$ cat src/rtl/button_debouncer.sv
// -----------------------------------------------------------------------------
// button_debouncer
//   Turns one raw, bouncing push-button into a clean debounced level and
//   single-cycle press / repeat / release strobes. It also keeps a modulo-
//   P_FIELDS index of the next operand-entry field, which advances on every
//   step (press or repeat) strobe.
//
// Ports
//   I_CLK            in   system clock, rising edge
//   I_NRESET         in   asynchronous active-low reset
//   I_BUTTON         in   raw asynchronous button
//   I_CLEAR          in   synchronous clear of O_FIELD (beats a step)
//   O_LEVEL          out  debounced pressed level
//   O_PRESS_PULSE    out  one-cycle strobe on an accepted press
//   O_REPEAT_PULSE   out  one-cycle strobe on each auto-repeat
//   O_RELEASE_PULSE  out  one-cycle strobe on an accepted release
//   O_STEP_PULSE     out  press | repeat strobe for the downstream FSM
//   O_FIELD          out  index of the next field, 0..P_FIELDS-1
// -----------------------------------------------------------------------------
module button_debouncer #(
  parameter bit          P_ACTIVE_LOW           = 1'b1,
  parameter int unsigned P_DEBOUNCE_CYCLES      = 500000,
  parameter bit          P_REPEAT_EN            = 1'b0,
  parameter int unsigned P_REPEAT_DELAY_CYCLES  = 25000000,
  parameter int unsigned P_REPEAT_PERIOD_CYCLES = 5000000,
  parameter int unsigned P_FIELDS               = 5
) (
  input  logic       I_CLK,
  input  logic       I_NRESET,
  input  logic       I_BUTTON,
  input  logic       I_CLEAR,
  output logic       O_LEVEL,
  output logic       O_PRESS_PULSE,
  output logic       O_REPEAT_PULSE,
  output logic       O_RELEASE_PULSE,
  output logic       O_STEP_PULSE,
  output logic [2:0] O_FIELD
);

  localparam int unsigned CNT_W    = $clog2(P_DEBOUNCE_CYCLES + 1);
  localparam int unsigned RPT_MAX  = (P_REPEAT_DELAY_CYCLES > P_REPEAT_PERIOD_CYCLES) ?
                                     P_REPEAT_DELAY_CYCLES : P_REPEAT_PERIOD_CYCLES;
  localparam int unsigned RCNT_W   = $clog2(RPT_MAX + 1);
  localparam int unsigned FIELD_W  = 3;

  // Raw pin level while the button is released.
  localparam logic                REL_RAW    = P_ACTIVE_LOW;
  localparam logic [CNT_W-1:0]    DEB_LAST   = CNT_W'(P_DEBOUNCE_CYCLES - 1);
  localparam logic [RCNT_W-1:0]   RPT_FIRST  = RCNT_W'(P_REPEAT_DELAY_CYCLES - 1);
  localparam logic [RCNT_W-1:0]   RPT_NEXT   = RCNT_W'(P_REPEAT_PERIOD_CYCLES - 1);
  localparam logic [FIELD_W-1:0]  FIELD_LAST = FIELD_W'(P_FIELDS - 1);

  localparam logic [1:0] ST_REL   = 2'd0;
  localparam logic [1:0] ST_PWAIT = 2'd1;
  localparam logic [1:0] ST_PRS   = 2'd2;
  localparam logic [1:0] ST_RWAIT = 2'd3;

  logic                sync1_q, sync2_q;
  logic                pressed_c;
  logic [1:0]          state_q, state_d;
  logic [CNT_W-1:0]    cnt_q, cnt_d;
  logic [RCNT_W-1:0]   rcnt_q, rcnt_d;
  logic                rflag_q, rflag_d;
  logic                level_q, level_d;
  logic                press_q, press_d;
  logic                repeat_q, repeat_d;
  logic                release_q, release_d;
  logic                step_q, step_d;
  logic [FIELD_W-1:0]  field_q, field_d;

  // Two-flop synchronizer, reset to the released level so reset exit never looks like a press.
  always_ff @(posedge I_CLK or negedge I_NRESET) begin
    if (!I_NRESET) begin
      sync1_q <= REL_RAW;
      sync2_q <= REL_RAW;
    end else begin
      sync1_q <= I_BUTTON;
      sync2_q <= sync1_q;
    end
  end

  assign pressed_c = P_ACTIVE_LOW ? ~sync2_q : sync2_q;

  // State and output registers.
  always_ff @(posedge I_CLK or negedge I_NRESET) begin
    if (!I_NRESET) begin
      state_q   <= ST_REL;
      cnt_q     <= '0;
      rcnt_q    <= '0;
      rflag_q   <= 1'b0;
      level_q   <= 1'b0;
      press_q   <= 1'b0;
      repeat_q  <= 1'b0;
      release_q <= 1'b0;
      step_q    <= 1'b0;
      field_q   <= '0;
    end else begin
      state_q   <= state_d;
      cnt_q     <= cnt_d;
      rcnt_q    <= rcnt_d;
      rflag_q   <= rflag_d;
      level_q   <= level_d;
      press_q   <= press_d;
      repeat_q  <= repeat_d;
      release_q <= release_d;
      step_q    <= step_d;
      field_q   <= field_d;
    end
  end

  // Debounce / auto-repeat next-state and strobe logic.
  always_comb begin
    state_d   = state_q;
    cnt_d     = cnt_q;
    rcnt_d    = rcnt_q;
    rflag_d   = rflag_q;
    press_d   = 1'b0;
    repeat_d  = 1'b0;
    release_d = 1'b0;

    case (state_q)
      ST_REL: begin
        if (pressed_c) begin
          state_d = ST_PWAIT;
          cnt_d   = '0;
        end
      end
      ST_PWAIT: begin
        if (!pressed_c) begin
          state_d = ST_REL;
        end else if (cnt_q == DEB_LAST) begin
          state_d = ST_PRS;
          press_d = 1'b1;
          rcnt_d  = '0;
          rflag_d = 1'b0;
        end else begin
          cnt_d = cnt_q + CNT_W'(1);
        end
      end
      ST_PRS: begin
        if (!pressed_c) begin
          state_d = ST_RWAIT;
          cnt_d   = '0;
        end else if (P_REPEAT_EN) begin
          // First repeat waits the long delay, later ones the short period.
          if (rcnt_q == (rflag_q ? RPT_NEXT : RPT_FIRST)) begin
            repeat_d = 1'b1;
            rcnt_d   = '0;
            rflag_d  = 1'b1;
          end else begin
            rcnt_d = rcnt_q + RCNT_W'(1);
          end
        end
      end
      ST_RWAIT: begin
        // rcnt is left untouched here so a release glitch does not restart repeat timing.
        if (pressed_c) begin
          state_d = ST_PRS;
        end else if (cnt_q == DEB_LAST) begin
          state_d   = ST_REL;
          release_d = 1'b1;
        end else begin
          cnt_d = cnt_q + CNT_W'(1);
        end
      end
      default: begin
        state_d = ST_REL;
      end
    endcase
  end

  // Registered level, step strobe and field index follow the next state.
  always_comb begin
    level_d = (state_d == ST_PRS) || (state_d == ST_RWAIT);
    step_d  = press_d | repeat_d;
    field_d = field_q;
    if (I_CLEAR) begin
      field_d = '0;
    end else if (step_d) begin
      field_d = (field_q == FIELD_LAST) ? '0 : field_q + FIELD_W'(1);
    end
  end

  assign O_LEVEL         = level_q;
  assign O_PRESS_PULSE   = press_q;
  assign O_REPEAT_PULSE  = repeat_q;
  assign O_RELEASE_PULSE = release_q;
  assign O_STEP_PULSE    = step_q;
  assign O_FIELD         = field_q;

endmodule

$ cat config.mk
export PLATFORM = asap7
export DESIGN_NAME = button_debouncer
export DESIGN_NICKNAME = d
export VERILOG_FILES = /design/src/rtl/button_debouncer.sv
export SDC_FILE = /design/constraint.sdc
export NUM_CORES = 1
export LEC_CHECK = 0
export BUFFER_PORTS_ARGS = -buffer_cell BUFx2_ASAP7_75t_R
export CAP_MARGIN = 40
export CORE_ASPECT_RATIO = 1.2
export CORE_MARGIN = 1
export CORE_UTILIZATION = 28
export CORNER = BC
export CTS_CLUSTER_SIZE = 12
export DETAILED_ROUTE_END_ITERATION = 10
export GPL_TIMING_DRIVEN = 0
export PLACE_DENSITY = 0.41
export SLEW_MARGIN = 20
export SYNTH_ARGS = -nofsm -noshare
export SYNTH_HDL_FRONTEND = slang
export SYNTH_SLANG_ARGS = --single-unit
$ cat constraint.sdc
# times in ps, capacitances in fF
create_clock -name I_CLK -period 260 [get_ports I_CLK]
set_input_delay 52 -clock I_CLK [delete_from_list [all_inputs] [get_ports I_CLK]]
set_output_delay 52 -clock I_CLK [all_outputs]
set_load 2 [all_outputs]
==> impl_results.rst, run 1 <==
.. list-table::
   :header-rows: 1

   * - Metric
     - Value
   * - Power share of the clock group
     - 34.5%
   * - Routed wire length
     - 392 um
   * - Total inserted antenna cells
     - 0
   * - Switch share
     - 34.6%
   * - WHS
     - 9.09 ps
   * - Data required time at the worst endpoint
     - 285 ps
   * - Dpl ws
     - 26.3 ps
   * - Count of distinct cell types in the synthesized netlist
     - 32
   * - Power density normalized to cell area
     - 9020 nW/um2
   * - Overflow left after global routing
     - 0
   * - Final cycle utilization of the critical path
     - 92.6%
   * - Classification of the worst setup path
     - flop to flop
   * - Count of filler cells inserted in the layout
     - 397
   * - CTS tree
     - built
   * - Peak fanout along the critical path
     - 8
   * - Tot GR Track Use
     - 4.26%
   * - Routed length per instance
     - 1.51 um
   * - H-tree depth
     - 1
   * - Dominant cells by area after synthesis
     - DFFASRHQNx1_ASAP7_75t_R (48%), OAI21x1_ASAP7_75t_R (4.7%), AND3x1_ASAP7_75t_R (4.0%)
   * - First-pass detailed-route iteration total
     - 3
   * - Commonest cells after routing, fill and taps aside
     - DFFASRHQNx1_ASAP7_75t_R (28), TIEHIx1_ASAP7_75t_R (28), BUFx2_ASAP7_75t_R (20), INVx1_ASAP7_75t_R (16)
   * - Hold violation total from the final report
     - 0
   * - Area of the mapped netlist
     - 22.1 um2
   * - Synth Area per Inst
     - 0.149 um2
   * - M4 GRT Util
     - 0.945%
   * - Pin slew with the least headroom to its limit
     - 98.3 ps
   * - Global-route wire length before repair
     - 642 um
   * - #FFs+latches synth
     - 28
   * - Crit path time final
     - 241 ps
   * - Pleak
     - 11.5 nW
   * - Internal power component
     - 0.156 mW
   * - Deepest clock path buffer count
     - 2
   * - Post-layout nets
     - 194
   * - Estimated wirelength of the detail-placed design
     - 290 um
   * - Initial detailed-routing violation count
     - 42
   * - Number of vias after detailed routing
     - 1502
   * - Antenna violation net count after detailed routing
     - 0
   * - TritonCTS Buffers
     - 3
   * - Tot Pwr
     - 0.238 mW
   * - Combinational share of power
     - 17.0%
   * - Maximum clock frequency
     - 4150 MHz
   * - Data arrival time of the worst path
     - 266 ps
   * - Share of the synthesized area in the top cell type
     - 48.0%
   * - Worst Setup Start Kind
     - flop
   * - Number of gates resized after CTS
     - 0
   * - Nature of the critical path endpoint
     - flop
   * - Status
     - complete, no violations
   * - GR Util M3
     - 8.67%
   * - Number of global-route vias before repair
     - 1388
   * - Die width
     - 10.1 um
   * - Highest ir drop seen on vdd
     - 2.30 mV
   * - Number of cells traversed by the worst hold path
     - 1
   * - DR DRC count
     - 0
   * - DR vias/cell
     - 5.80
   * - Max-cap violations
     - 0
   * - Cell count after synthesis
     - 148
   * - Clock tree skew after final layout
     - 3.98 ps
   * - Setup repair after global routing missed its margin
     - no
   * - Sequential cell area
     - 10.6 um2
   * - Pin count of the biggest net entering global routing
     - 29
   * - Count of hold buffers inserted by post-cts repair
     - 0
   * - Most Crowded Layer GR
     - M2
   * - Port Buffer Count
     - 10
   * - Core box area
     - 76.0 um2
   * - Clock edge transition at the registers on the reported setup and hold paths
     - 35 ps
   * - Worst Reg2Reg Path Length in Cells
     - 6
   * - Clock Tree Root
     - BUFx2_ASAP7_75t_R
   * - Sequential fraction of the synthesis area
     - 48.0%
   * - Proportion of power drawn by flip-flops and latches
     - 48.5%
   * - Placer Congestion
     - 0.555
   * - Number of ports placed on the die boundary
     - 12
   * - Setup TNS
     - 0 ps
   * - Number of post-CTS setup repair buffers
     - 0
   * - M2 Use GR
     - 9.56%
   * - Total net switching power
     - 0.0826 mW
   * - Library cell with the largest summed area after synthesis
     - DFFASRHQNx1_ASAP7_75t_R
   * - Clock sink count
     - 28
   * - Initial standard-cell utilization of the core
     - 29.1%
   * - Path class of the lowest-slack min-delay path
     - primary input to flop
   * - Combined area of the multi-input logic cells
     - 9.78 um2
   * - Max-slew violations
     - 0
   * - Clock insertion delay at the later pin of the skew report
     - 39 ps
   * - Number of warnings reported in the yosys synthesis log
     - 1
   * - Die Y
     - 11.7 um
   * - Setup slack after layout
     - 19.1 ps
   * - Post-placement cell count
     - 255
   * - Headroom to the max-slew limit
     - 69.3%
   * - Number of endpoints failing setup at the final stage
     - 0
   * - Area growth from synthesis to layout
     - 19.7%
   * - Floorplan die area
     - 119 um2
   * - Share of cells above drive strength 1
     - 23.3%
   * - Number of standard cells in the layout, taps in and fillers out
     - 259
   * - Row count
     - 35
==> per-layer routing <==
layer / up-vias / wire [um] / share of wire [%]
M3: 56 / 202 / 52
M4: 11 / 21 / 5.4
M1: 572 / - / -
M6: 0 / 0 / 0
M7: - / 0 / 0
M5: 0 / 11 / 2.8
M2: 863 / 157 / 40
==> path summary, 6_finish.rpt <==
kind	start	endpoint	slack, ps
max	cnt_q[0]	cnt_q[11]	19
min	I_BUTTON	sync1_q	9
max reg2reg	cnt_q[0]	cnt_q[11]	19
min reg2reg	sync1_q	sync2_q	32
max in group asynchronous	I_NRESET	sync1_q	191
min in group asynchronous	I_NRESET	O_FIELD[2]	23
==> worst max-delay path, stage by stage, from the launching register on <==
cell,delay [ps]
DFFASRHQNx1_ASAP7_75t_R,48
BUFx6f_ASAP7_75t_R,18
OR5x1_ASAP7_75t_R,42
OR3x1_ASAP7_75t_R,33
OR5x1_ASAP7_75t_R,46
OR4x1_ASAP7_75t_R,32
OAI21x1_ASAP7_75t_R,6
==> sequential cells by signal (all words and copies together) (netlist names) <==
name,cells
cnt_q,19
O_FIELD,3
state_q,2
O_RELEASE_PULSE,1
O_STEP_PULSE,1
sync1_q,1
sync2_q,1
==> area by class of cell <==
type	instances	area share [%]
plain buffers	9	3.47
clock buffers	4	1.49
inverters	16	2.65
multi-input cells	93	37.0
flip-flops and latches	28	40.1
well taps	70	7.72
tie cells	29	4.80
repair buffers	10	2.76
==> through the flow <==
stage          utilization, %  area, um2
5_1_grt                  34.8       26.4
6_report                 34.8       26.4
2_1_floorplan               -       23.3
4_1_cts                  34.8       26.4
3_5_place_dp             34.3       26.1
3_3_place_gp             34.3       26.1
==> cells in the mapped netlist, drive strengths merged <==
master	instances
DFFASRHQN	28
INV	16
OR3	12
OR4	11
AND3	10
NAND2	10
BUF	9
OAI21	9
NOR2	6
OR5	6
OA21	5
AND2	3
AOI211	3
AOI21	3
OR2	3
AND4	2
OA211	2
XNOR2	2
AND5	1
AO21	1
AO32	1
NAND3	1
OAI22	1
TIEHI	1
TIELO	1
XOR2	1
==> kinds of logic (layout without fill, tap and decap cells) <==
group,count (synthesis),after routing,share of synthesized area (%)
other,2,29,0.396
DFF,28,28,48.0
AOI/OAI and AO/OA,25,25,13.7
and+or+nand+nor,65,65,28.4
buffers and inverters,25,39,7.32
xor gates and xnor gates,3,3,2.18
==> power by group through the flow <==
stage / logic, mW / registers (mW) / clock network, mW
floorplan: 0.0337 / 0.118 / 0
global placement: 0.0402 / 0.119 / 0
CTS: 0.0405 / 0.116 / 0.0865
global route: 0.0427 / 0.116 / 0.0891
finish: 0.0405 / 0.116 / 0.0823
detailed placement: 0.0404 / 0.119 / 0
Power figures use the tool's default switching activity.
==> run 2, diff against run 1 <==
- ABC_AREA: default -> 1
- GPL_ROUTABILITY_DRIVEN: default -> 0
- SKIP_LAST_GASP: default -> 1
==> run 2 against run 1 <==
- clock skew shrank 0.99 ps
- sequential share of layout area decreased by 9.3 points
- first-iteration DRC count down 38%
- sequential cell count unchanged
- critical path type unchanged
- combinational power grew 14%
- wire length increased by 42%
- register-to-register slack better by 26 ps
- sequential power fell by 3%
- utilization is 1.5 points lower
- via count grew 22%
==> impl_results.rst, run 2 <==
.. list-table::
   :header-rows: 1

   * - Metric
     - Value
   * - Status
     - complete, no violations
   * - Core box area
     - 103 um2 (+36%)
   * - Most common library cell in the layout ignoring fill and taps
     - NAND2x1_ASAP7_75t_R
   * - Headroom to the max-slew limit
     - 68.4% (-0.88 points)
   * - Share of synthesized registers carrying an async set or reset
     - 100% (unchanged)
   * - CTS tree
     - built
   * - Overflow left after global routing
     - 0 (unchanged)
   * - Die Y
     - 13.3 um (+13%)
   * - Maximum clock frequency
     - 4660 MHz (+12%)
   * - Row count
     - 41 (+17%)
   * - Data arrival time of the worst path
     - 244 ps (-22 ps)
   * - Clock Tree Root
     - BUFx4_ASAP7_75t_R
   * - Routed length per instance
     - 1.58 um (+4.2%)
   * - End point of the critical path
     - cnt_q[9]
   * - Share of the synthesized area in the top cell type
     - 35.8% (-12 points)
   * - Routed wire length
     - 555 um (+42%)
   * - Antenna violation net count after detailed routing
     - 0 (unchanged)
   * - Post-layout nets
     - 275 (+42%)
   * - Power density normalized to cell area
     - 7390 nW/um2 (-18%)
   * - Worst Reg2Reg Path Length in Cells
     - 7 (+1)
   * - #FFs+latches synth
     - 28 (unchanged)
   * - Floorplan die area
     - 151 um2 (+27%)
   * - Pleak
     - 15.7 nW (+37%)
   * - First-pass detailed-route iteration total
     - 2 (-1)
   * - Hold violation total from the final report
     - 0 (unchanged)
   * - Share of cells above drive strength 1
     - 18.5% (-4.8 points)
   * - Worst reg2reg endpoint
     - cnt_q[9]
   * - Max-slew violations
     - 0 (unchanged)
   * - Cell types with the highest counts after synthesis
     - NAND2x1_ASAP7_75t_R (38), NOR2x1_ASAP7_75t_R (34), INVx1_ASAP7_75t_R (32)
   * - Final core area utilization
     - 33.3% (-1.5 points)
   * - Crit path time final
     - 215 ps (-26.2 ps)
   * - Pin slew with the least headroom to its limit
     - 101 ps (+2.82 ps)
   * - Peak fanout along the critical path
     - 10 (+2)
   * - Clock tree skew after final layout
     - 3.00 ps (-0.987 ps)
   * - Tot GR Track Use
     - 4.84% (+0.58 points)
   * - Deepest clock path buffer count
     - 2 (unchanged)
   * - H-tree depth
     - 1 (unchanged)
   * - Number of global-route vias before repair
     - 1813 (+31%)
   * - Primary FF master, synth
     - DFFASRHQNx1_ASAP7_75t_R
   * - Path class of the lowest-slack min-delay path
     - primary input to flop
   * - Setup repair after global routing missed its margin
     - no
   * - Sequential fraction of the synthesis area
     - 35.8% (-12 points)
   * - DR vias/cell
     - 5.22 (-10%)
   * - Beginning of the critical path
     - cnt_q[0]
   * - Clock insertion delay at the later pin of the skew report
     - 42 ps (+3 ps)
   * - Register-to-Register Setup Slack
     - 45 ps (+26 ps)
   * - Max-cap violations
     - 0 (unchanged)
   * - Count of hold buffers inserted by post-cts repair
     - 0 (unchanged)
   * - Setup TNS
     - 0 ps (unchanged)
   * - Number of post-CTS setup repair buffers
     - 0 (unchanged)
   * - Number of endpoints failing setup at the final stage
     - 0 (unchanged)
   * - Startpoint of the most critical register-to-register path
     - cnt_q[0]
   * - Number of vias after detailed routing
     - 1838 (+22%)
   * - Synth Area per Inst
     - 0.129 um2 (-13%)
   * - DR DRC count
     - 0 (unchanged)
   * - TritonCTS Buffers
     - 3 (unchanged)
   * - Cell count after synthesis
     - 229 (+55%)
   * - Number of warnings reported in the yosys synthesis log
     - 1 (unchanged)
   * - Highest ir drop seen on vdd
     - 2.63 mV (+14%)
   * - Register name with the most flops
     - cnt_q
   * - Library cell with the largest summed area after synthesis
     - DFFASRHQNx1_ASAP7_75t_R
   * - Post-placement cell count
     - 348 (+36%)
   * - Number of ports placed on the die boundary
     - 12 (unchanged)
   * - Data required time at the worst endpoint
     - 289 ps (+4 ps)
   * - Clock sink count
     - 28 (unchanged)
   * - Number of flip-flops under the largest register name
     - 19 (unchanged)
   * - Initial standard-cell utilization of the core
     - 28.7% (-0.41 points)
   * - Startpoint of the lowest-slack hold path
     - I_BUTTON
   * - Count of distinct cell types in the synthesized netlist
     - 25 (-22%)
   * - Final cycle utilization of the critical path
     - 82.6% (-10 points)
   * - Total inserted antenna cells
     - 0 (unchanged)
   * - Pin count of the biggest net entering global routing
     - 29 (unchanged)
   * - Nature of the critical path endpoint
     - flop
   * - Number of gates resized after CTS
     - 0 (unchanged)
   * - Classification of the worst setup path
     - flop to flop
   * - Number of standard cells in the layout, taps in and fillers out
     - 352 (+36%)
   * - Area growth from synthesis to layout
     - 16.1%
   * - Global-route wire length before repair
     - 909 um (+42%)
   * - Dominant cell by count in the synthesized netlist
     - NAND2x1_ASAP7_75t_R
   * - Worst Setup Start Kind
     - flop
   * - Die width
     - 11.4 um (+13%)
   * - Clock edge transition at the registers on the reported setup and hold paths
     - 22 ps (-13 ps)
   * - Port Buffer Count
     - 10 (unchanged)
   * - Initial detailed-routing violation count
     - 26 (-38%)
   * - Commonest cells after routing, fill and taps aside
     - NAND2x1_ASAP7_75t_R (38), NOR2x1_ASAP7_75t_R (34), INVx1_ASAP7_75t_R (32), DFFASRHQNx1_ASAP7_75t_R (28), TIEHIx1_ASAP7_75t_R (28)
   * - Dominant cells by area after synthesis
     - DFFASRHQNx1_ASAP7_75t_R (36%), NAND2x1_ASAP7_75t_R (11%), NOR2x1_ASAP7_75t_R (10%)
   * - Area of the mapped netlist
     - 29.6 um2 (+34%)
   * - Estimated wirelength of the detail-placed design
     - 413 um (+42%)
-- run 2: changes by cell type after synthesis, sizes merged, moves of 6 or more --
| cell | change |
|---|---|
| NAND2 | +31 |
| NOR2 | +30 |
| INV | +23 |
| AOI21 | +13 |
| OR3 | -12 |
| OR4 | -11 |
| NAND3 | +9 |
| OAI21 | +9 |
| XOR2 | +8 |
| AND3 | -7 |
| OR5 | -6 |
-- run 2: worst min-delay path by stage --
stage | depth (start not counted) | endpoint
floorplan | 0 | sync1_q
global placement | 1 | sync2_q
detailed placement | 1 | sync2_q
CTS | 1 | sync1_q
global route | 1 | sync1_q
finish | 1 | sync1_q
-- run 2: final cells by class --
cell class / instances / area, um2
Fill cell: 525 / 69.0
Multi-Input combinational cell: 154 / 16.6
Sequential cell: 28 / 10.6
Tap cell: 82 / 2.39
Inverter: 39 / 1.84
Tie cell: 29 / 1.27
Timing Repair Buffer: 10 / 0.729
Buffer: 6 / 0.539
Clock buffer: 4 / 0.481
-- run 2: cells by family after synthesis --
family	count (synthesis)	synth area share, %
AO/OA/AOI/OAI	42	15.9
XOR/XNOR	9	4.92
buffers and inverters	45	8.02
flip-flops	28	35.8
other	2	0.295
AND/OR/NAND/NOR	103	35.1
-- run 2: through the flow --
| step | worst slack, ps | power, mW | cell area [um2] | hold slack (ps) |
|---|---|---|---|---|
| 6_report | 45.3 | 0.254 | 34.4 | 6.56 |
| 5_1_grt | 38.3 | 0.266 | 34.4 | 4.56 |
| 4_1_cts | 44.6 | 0.259 | 34.4 | 5.51 |
| 3_5_place_dp | 48.1 | 0.162 | 33.9 | 31.4 |
| 3_3_place_gp | 47.9 | 0.162 | 33.9 | 31.4 |
| 2_1_floorplan | 64.4 | 0.153 | 30.8 | 26.2 |
-- run 2: worst max-delay path: stages (launching register included) --
cell and delay, ps:
DFFASRHQNx1_ASAP7_75t_R 61, NOR2x2_ASAP7_75t_R 24, NAND2x2_ASAP7_75t_R 34, NOR2x2_ASAP7_75t_R 27, NAND2x2_ASAP7_75t_R 16, XOR2x1_ASAP7_75t_R 18, NAND2x1_ASAP7_75t_R 9, OAI21x1_ASAP7_75t_R 9
-- run 2: where the power goes --
part | internal [mW] | switching, mW | leakage [nW] | total, mW
clock network | 0.0453 | 0.0509 | 0.381 | 0.0962
registers | 0.104 | 0.00827 | 2.87 | 0.112
logic | 0.0151 | 0.0312 | 12.5 | 0.0463
total | 0.164 | 0.0904 | 15.7 | 0.254
-- run 2: per-layer routing --
metal	wire length (um)	track usage [%]
M7	0	0
M6	0	0
M5	12	1.49
M4	17	0.906
M3	297	10.4
M2	228	10.6
==> run 3, diff against run 2 <==
- PLACE_DENSITY: 0.41 -> 0.42
- clock period: 260 -> 190 ps (I/O delays scaled with it)
==> run 3 against run 2 <==
- the flow now finishes with violations (setup timing)
- sequential cell count stayed put
- wire length is 10% higher
- fmax is 12% higher
- critical endpoint is now cnt_q[11]
==> impl_results.rst, run 3 (synthesis results as in run 2) <==
.. list-table::
   :header-rows: 1

   * - Metric
     - Value
   * - Number of vias after detailed routing
     - 2026 (+10%)
   * - Clock edge transition at the registers on the reported setup and hold paths
     - 23 ps (about the same)
   * - Max-slew violations
     - 0 (unchanged)
   * - DR vias/cell
     - 5.19 (-0.51%)
   * - Max-cap violations
     - 0 (unchanged)
   * - Core box area
     - 103 um2 (unchanged)
   * - WHS
     - 3.98 ps (-2.58 ps)
   * - Cell area after placement
     - 33.9 um2 (unchanged)
   * - Commonest cells after routing, fill and taps aside
     - NAND2x1_ASAP7_75t_R (37), BUFx3_ASAP7_75t_R (36), NOR2x1_ASAP7_75t_R (33), INVx1_ASAP7_75t_R (31)
   * - Most common library cell in the layout ignoring fill and taps
     - NAND2x1_ASAP7_75t_R
   * - Path class of the lowest-slack min-delay path
     - primary input to flop
   * - Worst path max stage delay
     - 53 ps (-8 ps)
   * - Buffer and inverter count on the worst path
     - 2 (+2)
   * - Power density normalized to cell area
     - 9600 nW/um2 (+30%)
   * - Headroom to the max-slew limit
     - 69.2% (+0.79 points)
   * - Number of cells traversed by the worst hold path
     - 2 (+1)
   * - Routed wire length
     - 611 um (+10%)
   * - Cell area after layout
     - 38.1 um2 (+11%)
   * - Number of ports placed on the die boundary
     - 12 (unchanged)
   * - Data required time at the worst endpoint
     - 221 ps (-69 ps)
   * - Worst Setup Start Kind
     - flop
   * - TritonCTS Buffers
     - 3 (unchanged)
   * - End of the worst hold path
     - sync1_q
   * - Hold violation total from the final report
     - 0 (unchanged)
   * - Clock Tree Root
     - BUFx4_ASAP7_75t_R
   * - Deepest clock path buffer count
     - 2 (unchanged)
   * - Number of global-route vias before repair
     - 2005 (+11%)
   * - Startpoint of the lowest-slack hold path
     - I_BUTTON
   * - Floorplan die area
     - 151 um2 (unchanged)
   * - Port Buffer Count
     - 10 (unchanged)
   * - Worst reg2reg endpoint
     - cnt_q[11]
   * - Highest ir drop seen on vdd
     - 3.63 mV (+38%)
   * - Clock tree skew after final layout
     - 2.91 ps (-0.0883 ps)
   * - Setup repair after global routing missed its margin
     - yes
   * - CTS tree
     - built
   * - Wire length on M3
     - 342 um (+15%)
   * - Share of cells above drive strength 1
     - 29.9% (+11 points)
   * - Register name with the most flops
     - cnt_q
   * - Post-layout nets
     - 313 (+14%)
   * - Die width
     - 11.4 um (unchanged)
   * - Setup slack after layout
     - -1.70 ps (-47.0 ps)
   * - DRT M2 WL
     - 237 um (+3.9%)
   * - Peak fanout along the critical path
     - 8 (-2)
   * - Violated checks
     - setup timing
   * - Clock insertion delay at the later pin of the skew report
     - 43 ps (about the same)
   * - Final cycle utilization of the critical path
     - 101% (+18 points)
   * - M4 wire length
     - 21 um (+24%)
   * - Total inserted antenna cells
     - 0 (unchanged)
   * - Row count
     - 41 (unchanged)
   * - Die Y
     - 13.3 um (unchanged)
   * - Status
     - complete, but fails checks
   * - Worst Reg2Reg Path Length in Cells
     - 8 (+1)
   * - Pleak
     - 20.8 nW (+32%)
   * - Initial standard-cell utilization of the core
     - 28.7% (unchanged)
   * - H-tree depth
     - 1 (unchanged)
   * - Slowest cell on the critical path
     - DFFASRHQNx1_ASAP7_75t_R
   * - DR DRC count
     - 0 (unchanged)
   * - Area growth from synthesis to layout
     - 28.4%
   * - Cell repeated most along the worst path
     - NAND2x1_ASAP7_75t_R
   * - Tot GR Track Use
     - 5.29% (+0.45 points)
   * - Estimated wirelength of the detail-placed design
     - 420 um (+1.8%)
   * - First-pass detailed-route iteration total
     - 3 (+1)
   * - Classification of the worst setup path
     - flop to flop
   * - Nature of the critical path endpoint
     - flop
   * - Initial detailed-routing violation count
     - 34 (+31%)
   * - Maximum clock frequency
     - 5220 MHz (+12%)
   * - Clock sink count
     - 28 (unchanged)
   * - Startpoint of the most critical register-to-register path
     - cnt_q[4]
   * - Cell-by-cell listing of the critical path
     - INVx1 -> NAND2x1 -> NOR2x1 -> NAND3x1 -> OAI21x1 -> INVx3 -> OR2x2 -> NAND2x1
   * - Pin slew with the least headroom to its limit
     - 98.6 ps (-2.52 ps)
   * - Routed length per instance
     - 1.57 um (-0.64%)
   * - Antenna violation net count after detailed routing
     - 0 (unchanged)
   * - Pin count of the biggest net entering global routing
     - 29 (unchanged)
   * - Number of endpoints failing setup at the final stage
     - 1 (+1)
   * - Crit path time final
     - 192 ps (-23.0 ps)
   * - Data arrival time of the worst path
     - 222 ps (-22 ps)
   * - Overflow left after global routing
     - 0 (unchanged)
   * - Register-to-Register Setup Slack
     - -2 ps (-47 ps)
   * - Cell class contributing the biggest share of worst-path delay
     - simple AND/OR/NAND/NOR gates
   * - Global-route wire length before repair
     - 988 um (+8.7%)
   * - Number of flip-flops under the largest register name
     - 19 (unchanged)
==> run 3: report_power, final <==
group	internal (mW)	switching (mW)	total [mW]
Sequential	0.142	0.00817	0.150
Combinational	0.0327	0.0496	0.0823
Clock	0.0620	0.0712	0.133
Total	0.236	0.129	0.365
==> run 3: per-stage QoR <==
| step | TNS, ps | total power, mW | utilization, % | std cells | worst slack, ps |
|---|---|---|---|---|---|
| 2_1_floorplan | -5.72 | 0.209 | - | 256 | -3.00 |
| 3_3_place_gp | -174 | 0.221 | 32.8 | 348 | -18.0 |
| 3_5_place_dp | -174 | 0.222 | 32.8 | 348 | -18.0 |
| 4_1_cts | -0.364 | 0.365 | 35.7 | 380 | -0.364 |
| 5_1_grt | -87.1 | 0.382 | 36.8 | 390 | -7.52 |
| 6_report | -1.70 | 0.365 | 36.8 | 390 | -1.70 |
==> run 3: area by class of cell <==
cell class,instances,area (um2)
multi-input combinational,154,16.8
inverter,39,1.85
tie,29,1.27
fill,558,65.3
sequential,28,10.6
buffer,6,0.627
clock buffer,4,0.481
timing repair buffer,48,4.02
tap,82,2.39
==> run 3: how the worst max path moves through the flow <==
stage	cells past startpoint	startpoint	end	slack (ps)
after floorplan	7	cnt_q[0]	cnt_q[11]	-3
after global placement	7	cnt_q[0]	cnt_q[9]	-18
after detailed placement	7	cnt_q[0]	cnt_q[9]	-18
after CTS	8	cnt_q[15]	cnt_q[18]	-0.4
after global routing	8	cnt_q[4]	cnt_q[11]	-8
final	8	cnt_q[4]	cnt_q[11]	-2
==> run 3: per-layer routing <==
metal,vias up,global-route usage (%),part of all wire (%)
M6,0,0,0
M7,-,0,0
M4,7,0.878,3.4
M2,1150,11.1,39
M5,0,1.35,1.6
M1,827,-,-
M3,42,12.1,56
==> run 3: repair_timing <==
action,in CTS,in global routing
hold buffers,1,1
endpoints found under the setup margin,22,22
cloned,1,0
gates resized for setup,3,5
endpoints found under the hold margin,1,1
setup buffers,26,9
pin swaps,4,4
